## src/rtl/lcd_bus_tx.sv

```systemverilog
// lcd_bus_tx: 8080-style parallel LCD bus initiator.
// Runs a panel hardware reset sequence, then emits one wr strobe per word
// taken over a valid/ready handshake, with parameterised setup, strobe-low
// and strobe-high times. All bus pins are driven straight from registers.
// Optional feature macro: LCD_TX_BURST_EN -- keeps cs_n low across a burst
// of words terminated by i_last; when undefined i_last is ignored.
module lcd_bus_tx #(
    parameter int T_SU         = 2,
    parameter int T_WRL        = 4,
    parameter int T_WRH        = 4,
    parameter int RST_LO_CYC   = 1250,
    parameter int RST_WAIT_CYC = 12500
) (
    input  logic        i_clk,
    input  logic        i_rst,
    input  logic        i_valid,
    output logic        o_ready,
    input  logic        i_rs,
    input  logic [15:0] i_data,
    input  logic        i_last,
    input  logic        i_lcd_reset_req,
    output logic        o_busy,
    output logic        o_lcd_wr,
    output logic        o_lcd_rs,
    output logic        o_lcd_cs_n,
    output logic        o_lcd_rst_n,
    output logic [15:0] o_lcd_data
);

    function automatic int max2(input int a, input int b);
        return (a > b) ? a : b;
    endfunction

    // One shared down-counter wide enough for the longest interval.
    localparam int MAX_P = max2(max2(max2(T_SU, T_WRL), max2(T_WRH, RST_LO_CYC)), RST_WAIT_CYC);
    localparam int CNT_W = $clog2(MAX_P) + 1;

    localparam logic [CNT_W-1:0] CNT_ZERO = {CNT_W{1'b0}};
    localparam logic [CNT_W-1:0] CNT_ONE  = {{(CNT_W-1){1'b0}}, 1'b1};
    localparam logic [CNT_W-1:0] LD_SU    = CNT_W'(T_SU - 1);
    localparam logic [CNT_W-1:0] LD_WRL   = CNT_W'(T_WRL - 1);
    localparam logic [CNT_W-1:0] LD_WRH   = CNT_W'(T_WRH - 1);
    localparam logic [CNT_W-1:0] LD_RLO   = CNT_W'(RST_LO_CYC - 1);
    localparam logic [CNT_W-1:0] LD_RWAIT = CNT_W'(RST_WAIT_CYC - 1);

    typedef enum logic [2:0] {
        ST_RST_LO   = 3'd0,
        ST_RST_WAIT = 3'd1,
        ST_IDLE     = 3'd2,
        ST_SETUP    = 3'd3,
        ST_WR_LO    = 3'd4,
        ST_WR_HI    = 3'd5
`ifdef LCD_TX_BURST_EN
        , ST_HOLD   = 3'd6
`endif
    } state_t;

    state_t           state_r;
    logic [CNT_W-1:0] cnt_r;
    logic             rst_req_r;
    logic             ready_r;
    logic             busy_r;
    logic             wr_r;
    logic             rs_r;
    logic             cs_n_r;
    logic             lcd_rst_n_r;
    logic [15:0]      data_r;
    logic             accept_s;
    logic             burst_ok_s;

    // A reset request in the same cycle wins over a word offer.
    assign accept_s = i_valid & ready_r & ~i_lcd_reset_req;

`ifdef LCD_TX_BURST_EN
    logic last_r;
    // Burst continues only when the word was not last and no reset is pending.
    assign burst_ok_s = ~last_r & ~rst_req_r & ~i_lcd_reset_req;
`else
    logic unused_last_s;
    assign burst_ok_s    = 1'b0;
    assign unused_last_s = i_last;
`endif

    // Bus sequencer: reset sequence, per-word strobe timing and registered bus pins.
    always_ff @(posedge i_clk or posedge i_rst) begin
        if (i_rst) begin
            state_r     <= ST_RST_LO;
            cnt_r       <= LD_RLO;
            rst_req_r   <= 1'b0;
            ready_r     <= 1'b0;
            busy_r      <= 1'b1;
            wr_r        <= 1'b1;
            rs_r        <= 1'b0;
            cs_n_r      <= 1'b1;
            lcd_rst_n_r <= 1'b0;
            data_r      <= 16'h0000;
`ifdef LCD_TX_BURST_EN
            last_r      <= 1'b1;
`endif
        end else begin
            // Word fields land on the bus only on an accepted handshake.
            if (accept_s) begin
                rs_r   <= i_rs;
                data_r <= i_data;
            end
`ifdef LCD_TX_BURST_EN
            if (accept_s) begin
                last_r <= i_last;
            end
`endif
            // Sticky request; every branch entering RST_LO clears it again.
            if (i_lcd_reset_req) begin
                rst_req_r <= 1'b1;
            end

            case (state_r)
                ST_RST_LO: begin
                    if (cnt_r == CNT_ZERO) begin
                        state_r     <= ST_RST_WAIT;
                        cnt_r       <= LD_RWAIT;
                        lcd_rst_n_r <= 1'b1;
                    end else begin
                        cnt_r <= cnt_r - CNT_ONE;
                    end
                end

                ST_RST_WAIT: begin
                    if (cnt_r != CNT_ZERO) begin
                        cnt_r <= cnt_r - CNT_ONE;
                    end else if (rst_req_r || i_lcd_reset_req) begin
                        state_r     <= ST_RST_LO;
                        cnt_r       <= LD_RLO;
                        lcd_rst_n_r <= 1'b0;
                        rst_req_r   <= 1'b0;
                    end else begin
                        state_r <= ST_IDLE;
                        ready_r <= 1'b1;
                        busy_r  <= 1'b0;
                    end
                end

                ST_IDLE: begin
                    if (i_lcd_reset_req) begin
                        state_r     <= ST_RST_LO;
                        cnt_r       <= LD_RLO;
                        lcd_rst_n_r <= 1'b0;
                        ready_r     <= 1'b0;
                        busy_r      <= 1'b1;
                        rst_req_r   <= 1'b0;
                    end else if (accept_s) begin
                        state_r <= ST_SETUP;
                        cnt_r   <= LD_SU;
                        cs_n_r  <= 1'b0;
                        ready_r <= 1'b0;
                        busy_r  <= 1'b1;
                    end else begin
                        ready_r <= 1'b1;
                    end
                end

                ST_SETUP: begin
                    if (cnt_r == CNT_ZERO) begin
                        state_r <= ST_WR_LO;
                        cnt_r   <= LD_WRL;
                        wr_r    <= 1'b0;
                    end else begin
                        cnt_r <= cnt_r - CNT_ONE;
                    end
                end

                ST_WR_LO: begin
                    if (cnt_r == CNT_ZERO) begin
                        state_r <= ST_WR_HI;
                        cnt_r   <= LD_WRH;
                        wr_r    <= 1'b1;
                        // With a one-cycle high phase the next burst word is offered at once.
                        ready_r <= (T_WRH == 1) ? burst_ok_s : 1'b0;
                    end else begin
                        cnt_r <= cnt_r - CNT_ONE;
                    end
                end

                ST_WR_HI: begin
                    if (cnt_r != CNT_ZERO) begin
                        cnt_r <= cnt_r - CNT_ONE;
                        // Open ready in the final high cycle so a burst keeps its cadence.
                        if (cnt_r == CNT_ONE) begin
                            ready_r <= burst_ok_s;
                        end else begin
                            ready_r <= 1'b0;
                        end
                    end else if (rst_req_r || i_lcd_reset_req) begin
                        state_r     <= ST_RST_LO;
                        cnt_r       <= LD_RLO;
                        lcd_rst_n_r <= 1'b0;
                        cs_n_r      <= 1'b1;
                        ready_r     <= 1'b0;
                        busy_r      <= 1'b1;
                        rst_req_r   <= 1'b0;
`ifdef LCD_TX_BURST_EN
                    end else if (!last_r) begin
                        if (accept_s) begin
                            state_r <= ST_SETUP;
                            cnt_r   <= LD_SU;
                            ready_r <= 1'b0;
                        end else begin
                            state_r <= ST_HOLD;
                            ready_r <= 1'b1;
                        end
`endif
                    end else begin
                        state_r <= ST_IDLE;
                        cs_n_r  <= 1'b1;
                        ready_r <= 1'b1;
                        busy_r  <= 1'b0;
                    end
                end

`ifdef LCD_TX_BURST_EN
                ST_HOLD: begin
                    if (i_lcd_reset_req) begin
                        state_r     <= ST_RST_LO;
                        cnt_r       <= LD_RLO;
                        lcd_rst_n_r <= 1'b0;
                        cs_n_r      <= 1'b1;
                        ready_r     <= 1'b0;
                        rst_req_r   <= 1'b0;
                    end else if (accept_s) begin
                        state_r <= ST_SETUP;
                        cnt_r   <= LD_SU;
                        ready_r <= 1'b0;
                    end else begin
                        ready_r <= 1'b1;
                    end
                end
`endif

                default: begin
                    state_r     <= ST_RST_LO;
                    cnt_r       <= LD_RLO;
                    lcd_rst_n_r <= 1'b0;
                    cs_n_r      <= 1'b1;
                    wr_r        <= 1'b1;
                    ready_r     <= 1'b0;
                    busy_r      <= 1'b1;
                    rst_req_r   <= 1'b0;
                end
            endcase
        end
    end

    assign o_ready     = ready_r;
    assign o_busy      = busy_r;
    assign o_lcd_wr    = wr_r;
    assign o_lcd_rs    = rs_r;
    assign o_lcd_cs_n  = cs_n_r;
    assign o_lcd_rst_n = lcd_rst_n_r;
    assign o_lcd_data  = data_r;

endmodule
```

## config.mk

```make
export PLATFORM = ihp-sg13g2
export DESIGN_NAME = lcd_bus_tx
export DESIGN_NICKNAME = d
export VERILOG_FILES = /design/src/rtl/lcd_bus_tx.sv
export SDC_FILE = /design/constraint.sdc
export NUM_CORES = 1
export LEC_CHECK = 0
export BUFFER_PORTS_ARGS = -buffer_cell sg13g2_buf_4
export CAP_MARGIN = 20
export CORE_MARGIN = 20
export CORE_UTILIZATION = 51
export DETAILED_ROUTE_END_ITERATION = 8
export PLACE_DENSITY = 0.79
export REMOVE_ABC_BUFFERS = 1
export SLEW_MARGIN = 20
export SYNTH_ARGS = -nofsm -noshare
export SYNTH_HDL_FRONTEND = slang
export SYNTH_SLANG_ARGS = --single-unit
```

## constraint.sdc

```tcl
create_clock -name i_clk -period 1.1 [get_ports i_clk]
set_input_delay 0.055 -clock i_clk [delete_from_list [all_inputs] [get_ports i_clk]]
set_output_delay 0.055 -clock i_clk [all_outputs]
set_load 0.01 [all_outputs]
```

=== Word-level counts from Yosys, hierarchy flattened ===
Cells that the tools add are included.

* Multiplexer cells: 45
* Equality and inequality tests: 18
* Reduce and logical (&&, ||, !) cells: 17
* Bitwise logic cells: 8
* Add/sub/neg operators: 1

{| class="wikitable"
|+ Operators by type and width
! kind !! number
|-
| 15-bit 2-to-1 mux || 6
|-
| 15-bit one-hot mux with 4 select lines || 1
|-
| 1-bit 2-to-1 mux || 24
|-
| 2-bit inequality test, second input constant || 10
|-
| 3-bit 2-to-1 mux || 6
|-
| 15-bit zero test || 1
|-
| 3-bit one-hot mux with 5 select lines || 1
|-
| 5-bit AND reduction || 3
|-
| 15-bit nonzero test || 1
|-
| 15-bit by 1-bit subtractor with 15-bit output, second input constant || 1
|-
| 1-bit one-hot mux with 3 select lines || 3
|-
| 1-bit one-hot mux with 4 select lines || 2
|-
| 4-bit AND reduction || 2
|-
| 4-bit OR reduction || 2
|-
| 3-bit by 2-bit == test with 1-bit output, second input constant || 2
|-
| 3-bit == test, second input constant || 2
|-
| 1-bit NOT || 6
|-
| 2-bit OR reduction || 3
|-
| 1-bit one-hot mux with 5 select lines || 1
|-
| 3-bit by 1-bit == test with 1-bit output, second input constant || 1
|-
| 3-bit zero test || 1
|-
| 3-bit by 1-bit inequality test with 1-bit output, second input constant || 1
|-
| 3-bit inequality test, second input constant || 1
|-
| 3-bit AND reduction || 1
|-
| other kinds (6) || 7
|}

* Word-level logic and storage cells: 99
* Register bits: 41
* Input bits: 22

=== Longest topological paths before layout ===
Gate-level depths: netlist of run 1.

* Depth after elaboration: 5
* Gate-level depth with buffers: 7
* Gate-level depth less buffers: 5

=== Worst setup path after synthesis of run 1 ===
OpenSTA, ideal clock, no wires.

* Path type: reg2reg
* Start: register cnt_r[12]
* End: register cnt_r[10]
* Arrival time: 1068 ps
* Path slack: -106 ps
* Stages on the path, launching flop included: 7
* Data required time: 961 ps
* Buffers on the path: 1
* Library setup time: 139 ps
* Clock period less this slack: 1206 ps
* Cell sequence: dfrbpq_1 or4_1 buf_4 or4_1 o21ai_1 nand2_1 a221oi_1

* Word-level cells in the longest chain between the ends: 3
* Elaborated cells between the ends (all ways): 8
* Those cells by class: eq/ne (1); mux (4); reduce/logical (3)

{| class="wikitable"
|+ Ends and longest elaborated chain
! element !! line !! source
|-
| from (decl) || 59 || <nowiki>logic [CNT_W-1:0] cnt_r;</nowiki>
|-
| from (signal assigned) || 123 || <nowiki>cnt_r <= cnt_r - CNT_ONE;</nowiki>
|-
| from (signal assigned) || 129 || <nowiki>cnt_r <= cnt_r - CNT_ONE;</nowiki>
|-
| from (signal assigned) || 167 || <nowiki>cnt_r <= cnt_r - CNT_ONE;</nowiki>
|-
| 15-bit zero test / 15-bit nonzero test (equally long branches) || - ||
|-
| 15-bit 2-to-1 mux, or another cell as far along || 118 || <nowiki>if (cnt_r == CNT_ZERO) begin</nowiki>
|-
| 15-bit one-hot mux with 4 select lines / 2-bit AND reduction (equally long branches) || - ||
|}

Several ways; a longest one is shown, not always the timed one.
A chain may end at the register's enable or synchronous reset.

=== Worst setup path after layout of run 1 ===
* Start: register cnt_r[13]
* End: register cnt_r[6]

Same word-level chain as after synthesis.

==> results of run 1 <==
## flip-flops by register name (all words and copies together), names as in the netlist
register,cells
cnt_r,15
o_busy,1
o_lcd_cs_n,1
o_lcd_data,16
o_lcd_rs,1
o_lcd_rst_n,1
o_lcd_wr,1
o_ready,1
rst_req_r,1
state_r,3
## per-stage QoR
step	hold WS [ns]	instance area [um^2]	instances	util (%)	TNS, ns
after CTS	0.0123	5580	384	75.1	-2.31
final	0.0244	5840	396	78.6	-3.54
after global placement	0.250	5300	361	71.4	-2.62
after global routing	0.000233	5840	396	78.6	-4.70
after detailed placement	0.252	5300	361	71.4	-3.85
after floorplan	0.184	3970	231	-	-4.23
## critical path: cells and delay by family, from the launching register on
| family | cells | cell delay [ns] |
|---|---|---|
| flops | 1 | 0.18 |
| buf+inv | 3 | 0.35 |
| simple gates | 4 | 0.55 |
| compound gates | 1 | 0.08 |
## repair_timing
| item | CTS | global route |
|---|---|---|
| setup endpoints to repair | 24 | 24 |
| hold buffers | 0 | 10 |
| hold endpoints to repair | 0 | 10 |
| setup buffers | 7 | 2 |
| gates resized for setup | 15 | 15 |
| pin swaps | 13 | 9 |
## routing by layer
metal,track usage (%),wire length (um),vias up,part of all wire (%)
Metal1,-,-,1211,-
Metal2,21.9,5700,1129,54
Metal3,11.9,4020,172,38
Metal4,0.404,857,4,8.1
Metal5,0,23,-,0.22
## power groups by stage
stage / combinational (uW) / clock, uW / sequential (uW)
CTS: 280 / 673 / 2080
global route: 318 / 734 / 2080
detailed placement: 278 / 0 / 2100
finish: 299 / 660 / 2080
floorplan: 77.3 / 0 / 2110
global placement: 274 / 0 / 2100
## cells in the final DEF, fill, tap and decap left out, drive strengths merged
cell type,netlist,routed
a21o,3,3
a21oi,16,16
a221oi,8,8
a22oi,6,6
and2,6,6
and3,3,3
buf,13,148
dfrbpq,41,41
dlygate4sd3,0,10
inv,14,21
mux2,18,18
nand2,13,13
nand2b,8,8
nand3,13,13
nand3b,1,1
nand4,4,4
nor2,13,13
nor2b,4,4
nor3,12,12
nor4,4,4
o21ai,30,30
or2,6,6
or3,1,1
or4,4,4
xnor2,3,3
## how the worst max path moves through the flow
| stage | to | from | slack [ns] |
|---|---|---|---|
| after floorplan | o_lcd_data[0] | o_ready | -0.18 |
| after global placement | cnt_r[4] | cnt_r[14] | -0.19 |
| after detailed placement | cnt_r[4] | cnt_r[14] | -0.22 |
| after CTS | cnt_r[10] | cnt_r[13] | -0.15 |
| after global routing | cnt_r[10] | cnt_r[13] | -0.24 |
| final | cnt_r[6] | cnt_r[13] | -0.19 |
## logic make-up (layout without fill, tap and decap cells)
| kind of cell | Yosys count | after routing |
|---|---|---|
| AOI/OAI and AO/OA | 63 | 63 |
| xor gates and xnor gates | 3 | 3 |
| buffers and inverters | 27 | 179 |
| muxes | 18 | 18 |
| and+or+nand+nor | 92 | 92 |
| DFF | 41 | 41 |
## final cells by class
class | instances | share of cell area [%]
clock buffers | 9 | 2.24
clock inverters | 7 | 0.653
inverters | 14 | 1.31
multi-input cells | 176 | 33.6
flip-flops and latches | 41 | 34.4
repair buffers | 149 | 27.8
==> results.sh, run 1 <==
export IMPL_routabilityCongestion=0.488
export IMPL_cts_buffers=9
export IMPL_cts_clk_slew_worst_paths_ns=0.05
export IMPL_min_delay_start="i_data[14]"
export IMPL_grt_overflow=0
export IMPL_rsz0062_at_grt="yes"
export IMPL_die_h_um=129
export IMPL_pre_cts_ws_ns=-0.223
export IMPL_tritoncts="done"
export IMPL_layout_min_cycle_time_ns=1.29
export IMPL_htreeDepth=3
export IMPL_nWellTaps=0
export IMPL_post_drt_wl_per_cell_um=26.8
export IMPL_design_core_area_um2=7420
export IMPL_status="complete, but fails checks"
export IMPL_die_w_um=129
export IMPL_worstPathArrival_ns=1.39
export IMPL_reg2reg_slack_ns=-0.19
export IMPL_cp_cell_sequence="or4_1 > buf_2 > nor3_2 > buf_1 > nand3_1 > buf_2 > and2_1 > a22oi_1"
export IMPL_crit_type="reg2reg"
export IMPL_p_clk_share_pct=21.7
export IMPL_area_growth_pct=43.0
export IMPL_grt_max_degree=9
export IMPL_min_path_type="in2reg"
export IMPL_grt_first_pass_wirelength_mm=15.1
export IMPL_power_internal_uw=2560
export IMPL_endpoint_kind="flip-flop"
export IMPL_syn_avg_cell_area_um2=16.7
export IMPL_power_density_nw_per_um2=520
export IMPL_hold_viol_final=0
export IMPL_hold_end="o_lcd_data[14]"
export IMPL_max_vdd_ir_drop_uv=6880
export IMPL_worstPathRequired_ns=1.20
export IMPL_fanout_violations=0
export IMPL_place_hpwl_mm=7.76
export IMPL_fmax_mhz=773
export IMPL_violations="setup timing"
export IMPL_r2r_cells=8
export IMPL_ys_ff_latch=41
export IMPL_min_path_cells=2
export IMPL_clock_skew_ns=0.00339
export IMPL_cp_slowest_cell="or4_1"
export IMPL_synth_comb_area_leader="simple AND/OR/NAND/NOR gates"
export IMPL_firstDrtPassIters=4
export IMPL_p_leak_uw=0.151
export IMPL_worst_slew_pin_slew_ns=0.253
export IMPL_synthFlopType="dfrbpq_1"
export IMPL_rr_startpoint="cnt_r[13]"
export IMPL_antenna_cells=0
export IMPL_cp_start_kind="flip-flop"
export IMPL_finalMaxSlewViolations=0
export IMPL_p_sw_uw=477
export IMPL_yosys_area_share_simple_pct=21.5
export IMPL_synth_cell_types=29
export IMPL_rows=22
export IMPL_swShare_pct=15.7
export IMPL_initial_utilization_pct=55.0
export IMPL_drc=0
export IMPL_num_fill_cells=280
export IMPL_period_share_pct=118
export IMPL_grt_pass1_vias=2407
export IMPL_final_nets=413
export IMPL_drt_iter0_markers=209
export IMPL_register_area_um2=2010
export IMPL_worst_path_largest_cell_delay_ns=0.26
export IMPL_cp_max_fo=3
export IMPL_grtUsageTotal_pct=8.23
export IMPL_drive_gt1_share_pct=23.7
export IMPL_root_buffer="buf_4"
export IMPL_multiInputGateArea_um2=1960
export IMPL_io_buffers=42
export IMPL_setup_viol=24
export IMPL_cts_max_path_buffers=2
export IMPL_syn_area_um2=4080
export IMPL_worstReg2RegEnd="cnt_r[6]"
export IMPL_timing_final_ws_setup_ns=-0.193
export IMPL_relSlewSlack_pct=89.9
export IMPL_synthMuxAreaShare_pct=8.00
export IMPL_antenna_found_initial=0
export IMPL_synthXorXnorAreaFrac_pct=1.07
export IMPL_wirelength_mm=10.6
export IMPL_viasPerCell=6.35
export IMPL_yosys_warnings=1
export IMPL_cap_violations=0
export IMPL_p_comb_share_pct=9.8
export IMPL_cpMostUsedCell="buf_2"
export IMPL_syn_inst=244
export IMPL_cts_sinks=41
export IMPL_synth_area_leaders="dfrbpq_1 (49%), mux2_1 (8.0%), o21ai_1 (6.7%)"
export IMPL_seq_power_share_pct=68.4
export IMPL_finalPower_uw=3040
export IMPL_synth_commonest_cells="dfrbpq_1 (41), o21ai_1 (30), mux2_1 (18)"
export IMPL_yosys_area_top_type="dfrbpq_1"
export IMPL_dieArea_um2=16800
export IMPL_ys_seq_area_share_pct=49.2
export IMPL_io_pins=44
export IMPL_ant_nets=0
export IMPL_synth_compound_area_share_pct=15.6
export IMPL_vias=2516
export IMPL_synth_most_common_cell="dfrbpq_1"
export IMPL_synth_top_cell_area_share_pct=49.2
export IMPL_clk_latency_ns=0.23
No activity file was read; power rests on OpenSTA's default activity.
==> inputs of run 2 (changes only) <==
REMOVE_ABC_BUFFERS = not set   (was 1)
==> results.sh, run 2 (synthesis gave the netlist of run 1 again) <==
export IMPL_power_density_nw_per_um2=527
export IMPL_design_core_area_um2=7420
export IMPL_dr_wl_metal3_mm=4.18
export IMPL_htreeDepth=3
export IMPL_grtUsagemetal2_pct=22.3
export IMPL_cp_slowest_cell="or4_1"
export IMPL_grt_pass1_vias=2482
export IMPL_worstPathRequired_ns=1.18
export IMPL_wl_metal2_mm=5.33
export IMPL_rows=22
export IMPL_r2r_cells=7
export IMPL_finalMaxSlewViolations=0
export IMPL_dieArea_um2=16800
export IMPL_rr_startpoint="cnt_r[13]"
export IMPL_crit_type="reg2reg"
export IMPL_worst_slew_pin_slew_ns=0.232
export IMPL_cp_max_fo=5
export IMPL_min_path_type="in2reg"
export IMPL_crit_buf_inv=2
export IMPL_clk_latency_ns=0.22
export IMPL_final_nets=409
export IMPL_fmax_mhz=775
export IMPL_pre_cts_ws_ns=-0.163
export IMPL_metal4RoutedLength_um=887
export IMPL_hold_ws_ns=0.0257
export IMPL_largest_reg_flops=16
export IMPL_worst_path_largest_cell_delay_ns=0.29
export IMPL_firstDrtPassIters=4
export IMPL_io_pins=44
export IMPL_hold_viol_final=0
export IMPL_viasPerCell=6.47
export IMPL_clock_skew_ns=0.00527
export IMPL_endpoint_kind="flip-flop"
export IMPL_grt_max_degree=9
export IMPL_io_buffers=42
export IMPL_drive_gt1_share_pct=24.5
export IMPL_timing_final_ws_setup_ns=-0.190
export IMPL_nWellTaps=0
export IMPL_die_h_um=129
export IMPL_root_buffer="buf_4"
export IMPL_reg2reg_slack_ns=-0.19
export IMPL_cts_sinks=41
export IMPL_violations="setup timing"
export IMPL_busiest_layer="Metal2"
export IMPL_status="complete, but fails checks"
export IMPL_hold_end="o_lcd_data[4]"
export IMPL_fin_tns_setup_ns=-2.90
export IMPL_antenna_cells=0
export IMPL_drt_iter0_markers=213
export IMPL_tritoncts="done"
export IMPL_cts_clk_slew_worst_paths_ns=0.05
export IMPL_wirelength_mm=10.4
export IMPL_metal4_usage_pct=0.144
export IMPL_routabilityCongestion=0.489
export IMPL_post_drt_wl_per_cell_um=26.6
export IMPL_grt_first_pass_wirelength_mm=15.9
export IMPL_cp_start_kind="flip-flop"
export IMPL_setup_viol=24
export IMPL_drc=0
export IMPL_finalPower_uw=3020
export IMPL_final_core_util_pct=77.1
export IMPL_area_growth_pct=40.2
export IMPL_vias=2536
export IMPL_grtUsageTotal_pct=8.47
export IMPL_cp_cell_sequence="or4_1 > buf_2 > nor3_2 > buf_1 > nand3_1 > a21o_1 > a22oi_1"
export IMPL_cts_max_path_buffers=2
export IMPL_p_leak_uw=0.149
export IMPL_ant_nets=0
export IMPL_fanout_violations=0
export IMPL_worstReg2RegEnd="cnt_r[6]"
export IMPL_min_delay_start="i_data[4]"
export IMPL_relSlewSlack_pct=90.7
export IMPL_cap_violations=0
export IMPL_initial_utilization_pct=55.0
export IMPL_layout_commonest_cell="buf_1"
export IMPL_rsz0062_at_grt="yes"
export IMPL_period_share_pct=117
export IMPL_worstPathArrival_ns=1.37
export IMPL_crit_start="cnt_r[13]"
export IMPL_syn_num_nets=266
export IMPL_grt_overflow=0
export IMPL_use_metal3_pct=12.6
export IMPL_die_w_um=129
export IMPL_layout_min_cycle_time_ns=1.29
export IMPL_cpLargestDelayFamily="simple AND/OR/NAND/NOR gates"
export IMPL_min_path_cells=2
export IMPL_place_hpwl_mm=7.68
export IMPL_antenna_found_initial=0
export IMPL_max_vdd_ir_drop_uv=4590
export IMPL_cts_buffers=9
export IMPL_final_cell_mix="buf_1 (77), buf_4 (56), dfrbpq_1 (40), o21ai_1 (30), inv_1 (21)"
==> run 2: changes by cell type in the layout (fill, tap and decap cells not counted), sizes merged <==
| cell | delta |
|---|---|
| buf | +4 |
| dlygate4sd3 | -8 |
==> run 2: where the power goes <==
part	total [uW]	switching (uW)	internal, uW
Clock	664	344	320
Sequential	2080	32.6	2040
Combinational	278	96.2	181
Total	3020	473	2550
==> run 2: how the worst max path moves through the flow <==
stage | end | slack [ns] | depth (start not counted)
4_1_cts | cnt_r[10] | -0.11 | 5
6_report | cnt_r[6] | -0.19 | 7
5_1_grt | cnt_r[6] | -0.24 | 7
3_3_place_gp | cnt_r[10] | -0.12 | 5
3_5_place_dp | cnt_r[10] | -0.16 | 5
2_1_floorplan | cnt_r[10] | -0.09 | 6
==> run 2: routing by layer <==
metal | vias to the layer above | share of wire, %
Metal4 | 6 | 8.5
Metal5 | - | 0.14
Metal1 | 1201 | -
Metal3 | 172 | 40
Metal2 | 1157 | 51
==> run 2: through the flow <==
| stage | std cells | area (um^2) |
|---|---|---|
| after CTS | 381 | 5570 |
| after floorplan | 244 | 4090 |
| after detailed placement | 361 | 5290 |
| final | 392 | 5720 |
| after global routing | 392 | 5720 |
| after global placement | 361 | 5290 |
==> run 2: cell type report <==
class / count / area (um^2)
timing repair buffer: 145 / 1500
clock inverter: 7 / 38.1
multi-input combinational: 176 / 1960
fill: 314 / 1700
inverter: 14 / 76.2
clock buffer: 9 / 131
sequential: 41 / 2010
==> run 2: repair_timing <==
action	CTS	global route
endpoints found under the setup margin	24	26
resized for setup	17	9
pin swaps	24	11
endpoints found under the hold margin	0	2
setup buffers	4	9
hold buffers	0	2
==> inputs of run 3 (changes only) <==
SETUP_SLACK_MARGIN = 0.5   (was not set)
==> results.sh, run 3 (synthesis gave the netlist of run 1 again) <==
export IMPL_status="complete, but fails checks"
export IMPL_violations="setup timing"
export IMPL_initial_utilization_pct=55.0
export IMPL_place_hpwl_mm=7.44
export IMPL_drt_iter0_markers=330
export IMPL_wirelength_mm=12.4
export IMPL_area_growth_pct=48.8
export IMPL_firstDrtPassIters=4
export IMPL_io_pins=44
export IMPL_cap_violations=0
export IMPL_die_h_um=129
export IMPL_largest_reg_flops=16
export IMPL_worst_slew_pin_slew_ns=0.269
export IMPL_cts_clk_slew_worst_paths_ns=0.05
export IMPL_clock_skew_ns=0.0121
export IMPL_antenna_cells=0
export IMPL_crit_type="reg2reg"
export IMPL_power_density_nw_per_um2=524
export IMPL_fanout_violations=0
export IMPL_antenna_found_initial=0
export IMPL_die_w_um=129
export IMPL_root_buffer="buf_4"
export IMPL_nWellTaps=0
export IMPL_design_core_area_um2=7420
export IMPL_rows=22
export IMPL_io_buffers=42
export IMPL_cp_max_fo=4
export IMPL_p_leak_uw=0.143
export IMPL_grt_pass1_vias=2442
export IMPL_cts_max_path_buffers=2
export IMPL_final_nets=425
export IMPL_max_vdd_ir_drop_uv=5230
export IMPL_fin_cells=408
export IMPL_cts_sinks=41
export IMPL_viasPerCell=6.70
export IMPL_worstPathArrival_ns=1.46
export IMPL_dieArea_um2=16800
export IMPL_clk_latency_ns=0.24
export IMPL_htreeDepth=3
export IMPL_drive_gt1_share_pct=31.9
export IMPL_syn_num_nets=266
export IMPL_grt_first_pass_wirelength_mm=15.9
export IMPL_period_share_pct=122
export IMPL_worstPathRequired_ns=1.22
export IMPL_post_drt_wl_per_cell_um=30.4
export IMPL_timing_final_ws_setup_ns=-0.243
export IMPL_layout_commonest_cell="buf_1"
export IMPL_drc=0
export IMPL_tritoncts="done"
export IMPL_cts_buffers=9
export IMPL_routabilityCongestion=0.535
export IMPL_grt_overflow=0
export IMPL_placed_cells=354
export IMPL_relSlewSlack_pct=89.3
export IMPL_ant_nets=0
export IMPL_grtUsageTotal_pct=8.77
export IMPL_final_core_util_pct=81.8
export IMPL_cp_start_kind="flip-flop"
export IMPL_num_fill_cells=272
export IMPL_endpoint_kind="flip-flop"
export IMPL_finalMaxSlewViolations=0
export IMPL_vias=2735
export IMPL_hold_ws_ns=0.00641
export IMPL_rsz0062_at_grt="yes"
export IMPL_hold_viol_final=0
export IMPL_grt_max_degree=9
export IMPL_setup_viol=24
export IMPL_final_cell_mix="buf_1 (83), buf_4 (43), o21ai_1 (30), dfrbpq_2 (21)"
export IMPL_min_path_type="in2reg"
export IMPL_fmax_mhz=745
export IMPL_layout_min_cycle_time_ns=1.34
run 3: cell type report:
| class | count | area, um^2 | share of cell area (%) |
|---|---|---|---|
| sequential | 41 | 2050 | 33.7 |
| multi-input combinational | 176 | 1980 | 32.6 |
| clock inverter | 7 | 38.1 | 0.627 |
| timing repair buffer | 161 | 1790 | 29.5 |
| clock buffer | 9 | 131 | 2.15 |
| inverter | 14 | 87.1 | 1.43 |
run 3: through the flow:
stage / TNS, ns / power [uW] / cell area [um^2] / worst slack (ns)
2_1_floorplan: -0.333 / 2200 / 4170 / -0.0919
5_1_grt: -5.25 / 3260 / 6070 / -0.292
6_report: -3.98 / 3180 / 6070 / -0.243
3_5_place_dp: -2.74 / 2370 / 5230 / -0.261
3_3_place_gp: -2.28 / 2360 / 5230 / -0.188
4_1_cts: -2.05 / 3050 / 5740 / -0.147
run 3: critical path, cell delays in order (launching register included):
cell and delay (ns):
dfrbpq_2 0.19, or4_1 0.28, buf_1 0.11, nor4_2 0.16, buf_2 0.13, a221oi_1 0.08
or3_1 0.17, mux2_1 0.12
run 3: layer usage:
layer | routed length, um | part of all wire, % | GRT usage (%) | vias up
Metal3 | 4570 | 37 | 12.8 | 258
Metal2 | 6070 | 49 | 23.2 | 1227
Metal1 | - | - | - | 1236
Metal4 | 1740 | 14 | 0.432 | 14
Metal5 | 45 | 0.36 | 0 | -
run 3: worst paths after layout:
kind	slack, ns	startpoint	cells past startpoint	endpoint
setup reg to reg	-0.24	cnt_r[13]	7	cnt_r[9]
setup / recovery	-0.24	cnt_r[13]	7	cnt_r[9]
hold / removal	0.006	i_data[3]	2	o_lcd_data[3]
max in group asynchronous	0.73	i_rst	4	cnt_r[3]
hold reg to reg	0.32	o_lcd_data[2]	1	o_lcd_data[2]
min in group asynchronous	0.04	i_rst	2	o_busy
run 3: timing repair:
action / 4_1_cts / 5_1_grt
setup buffers: 17 / 14
pin swaps: 26 / 12
resized for setup: 44 / 28
hold buffers: 0 / 7
endpoints found under the setup margin: 48 / 63
gates cloned: 0 / 0
endpoints found under the hold margin: 0 / 7
run 3: power breakdown:
part | internal [uW] | switching (uW)
registers | 2070 | 42.1
logic | 238 | 123
clock network | 321 | 394
total | 2620 | 558
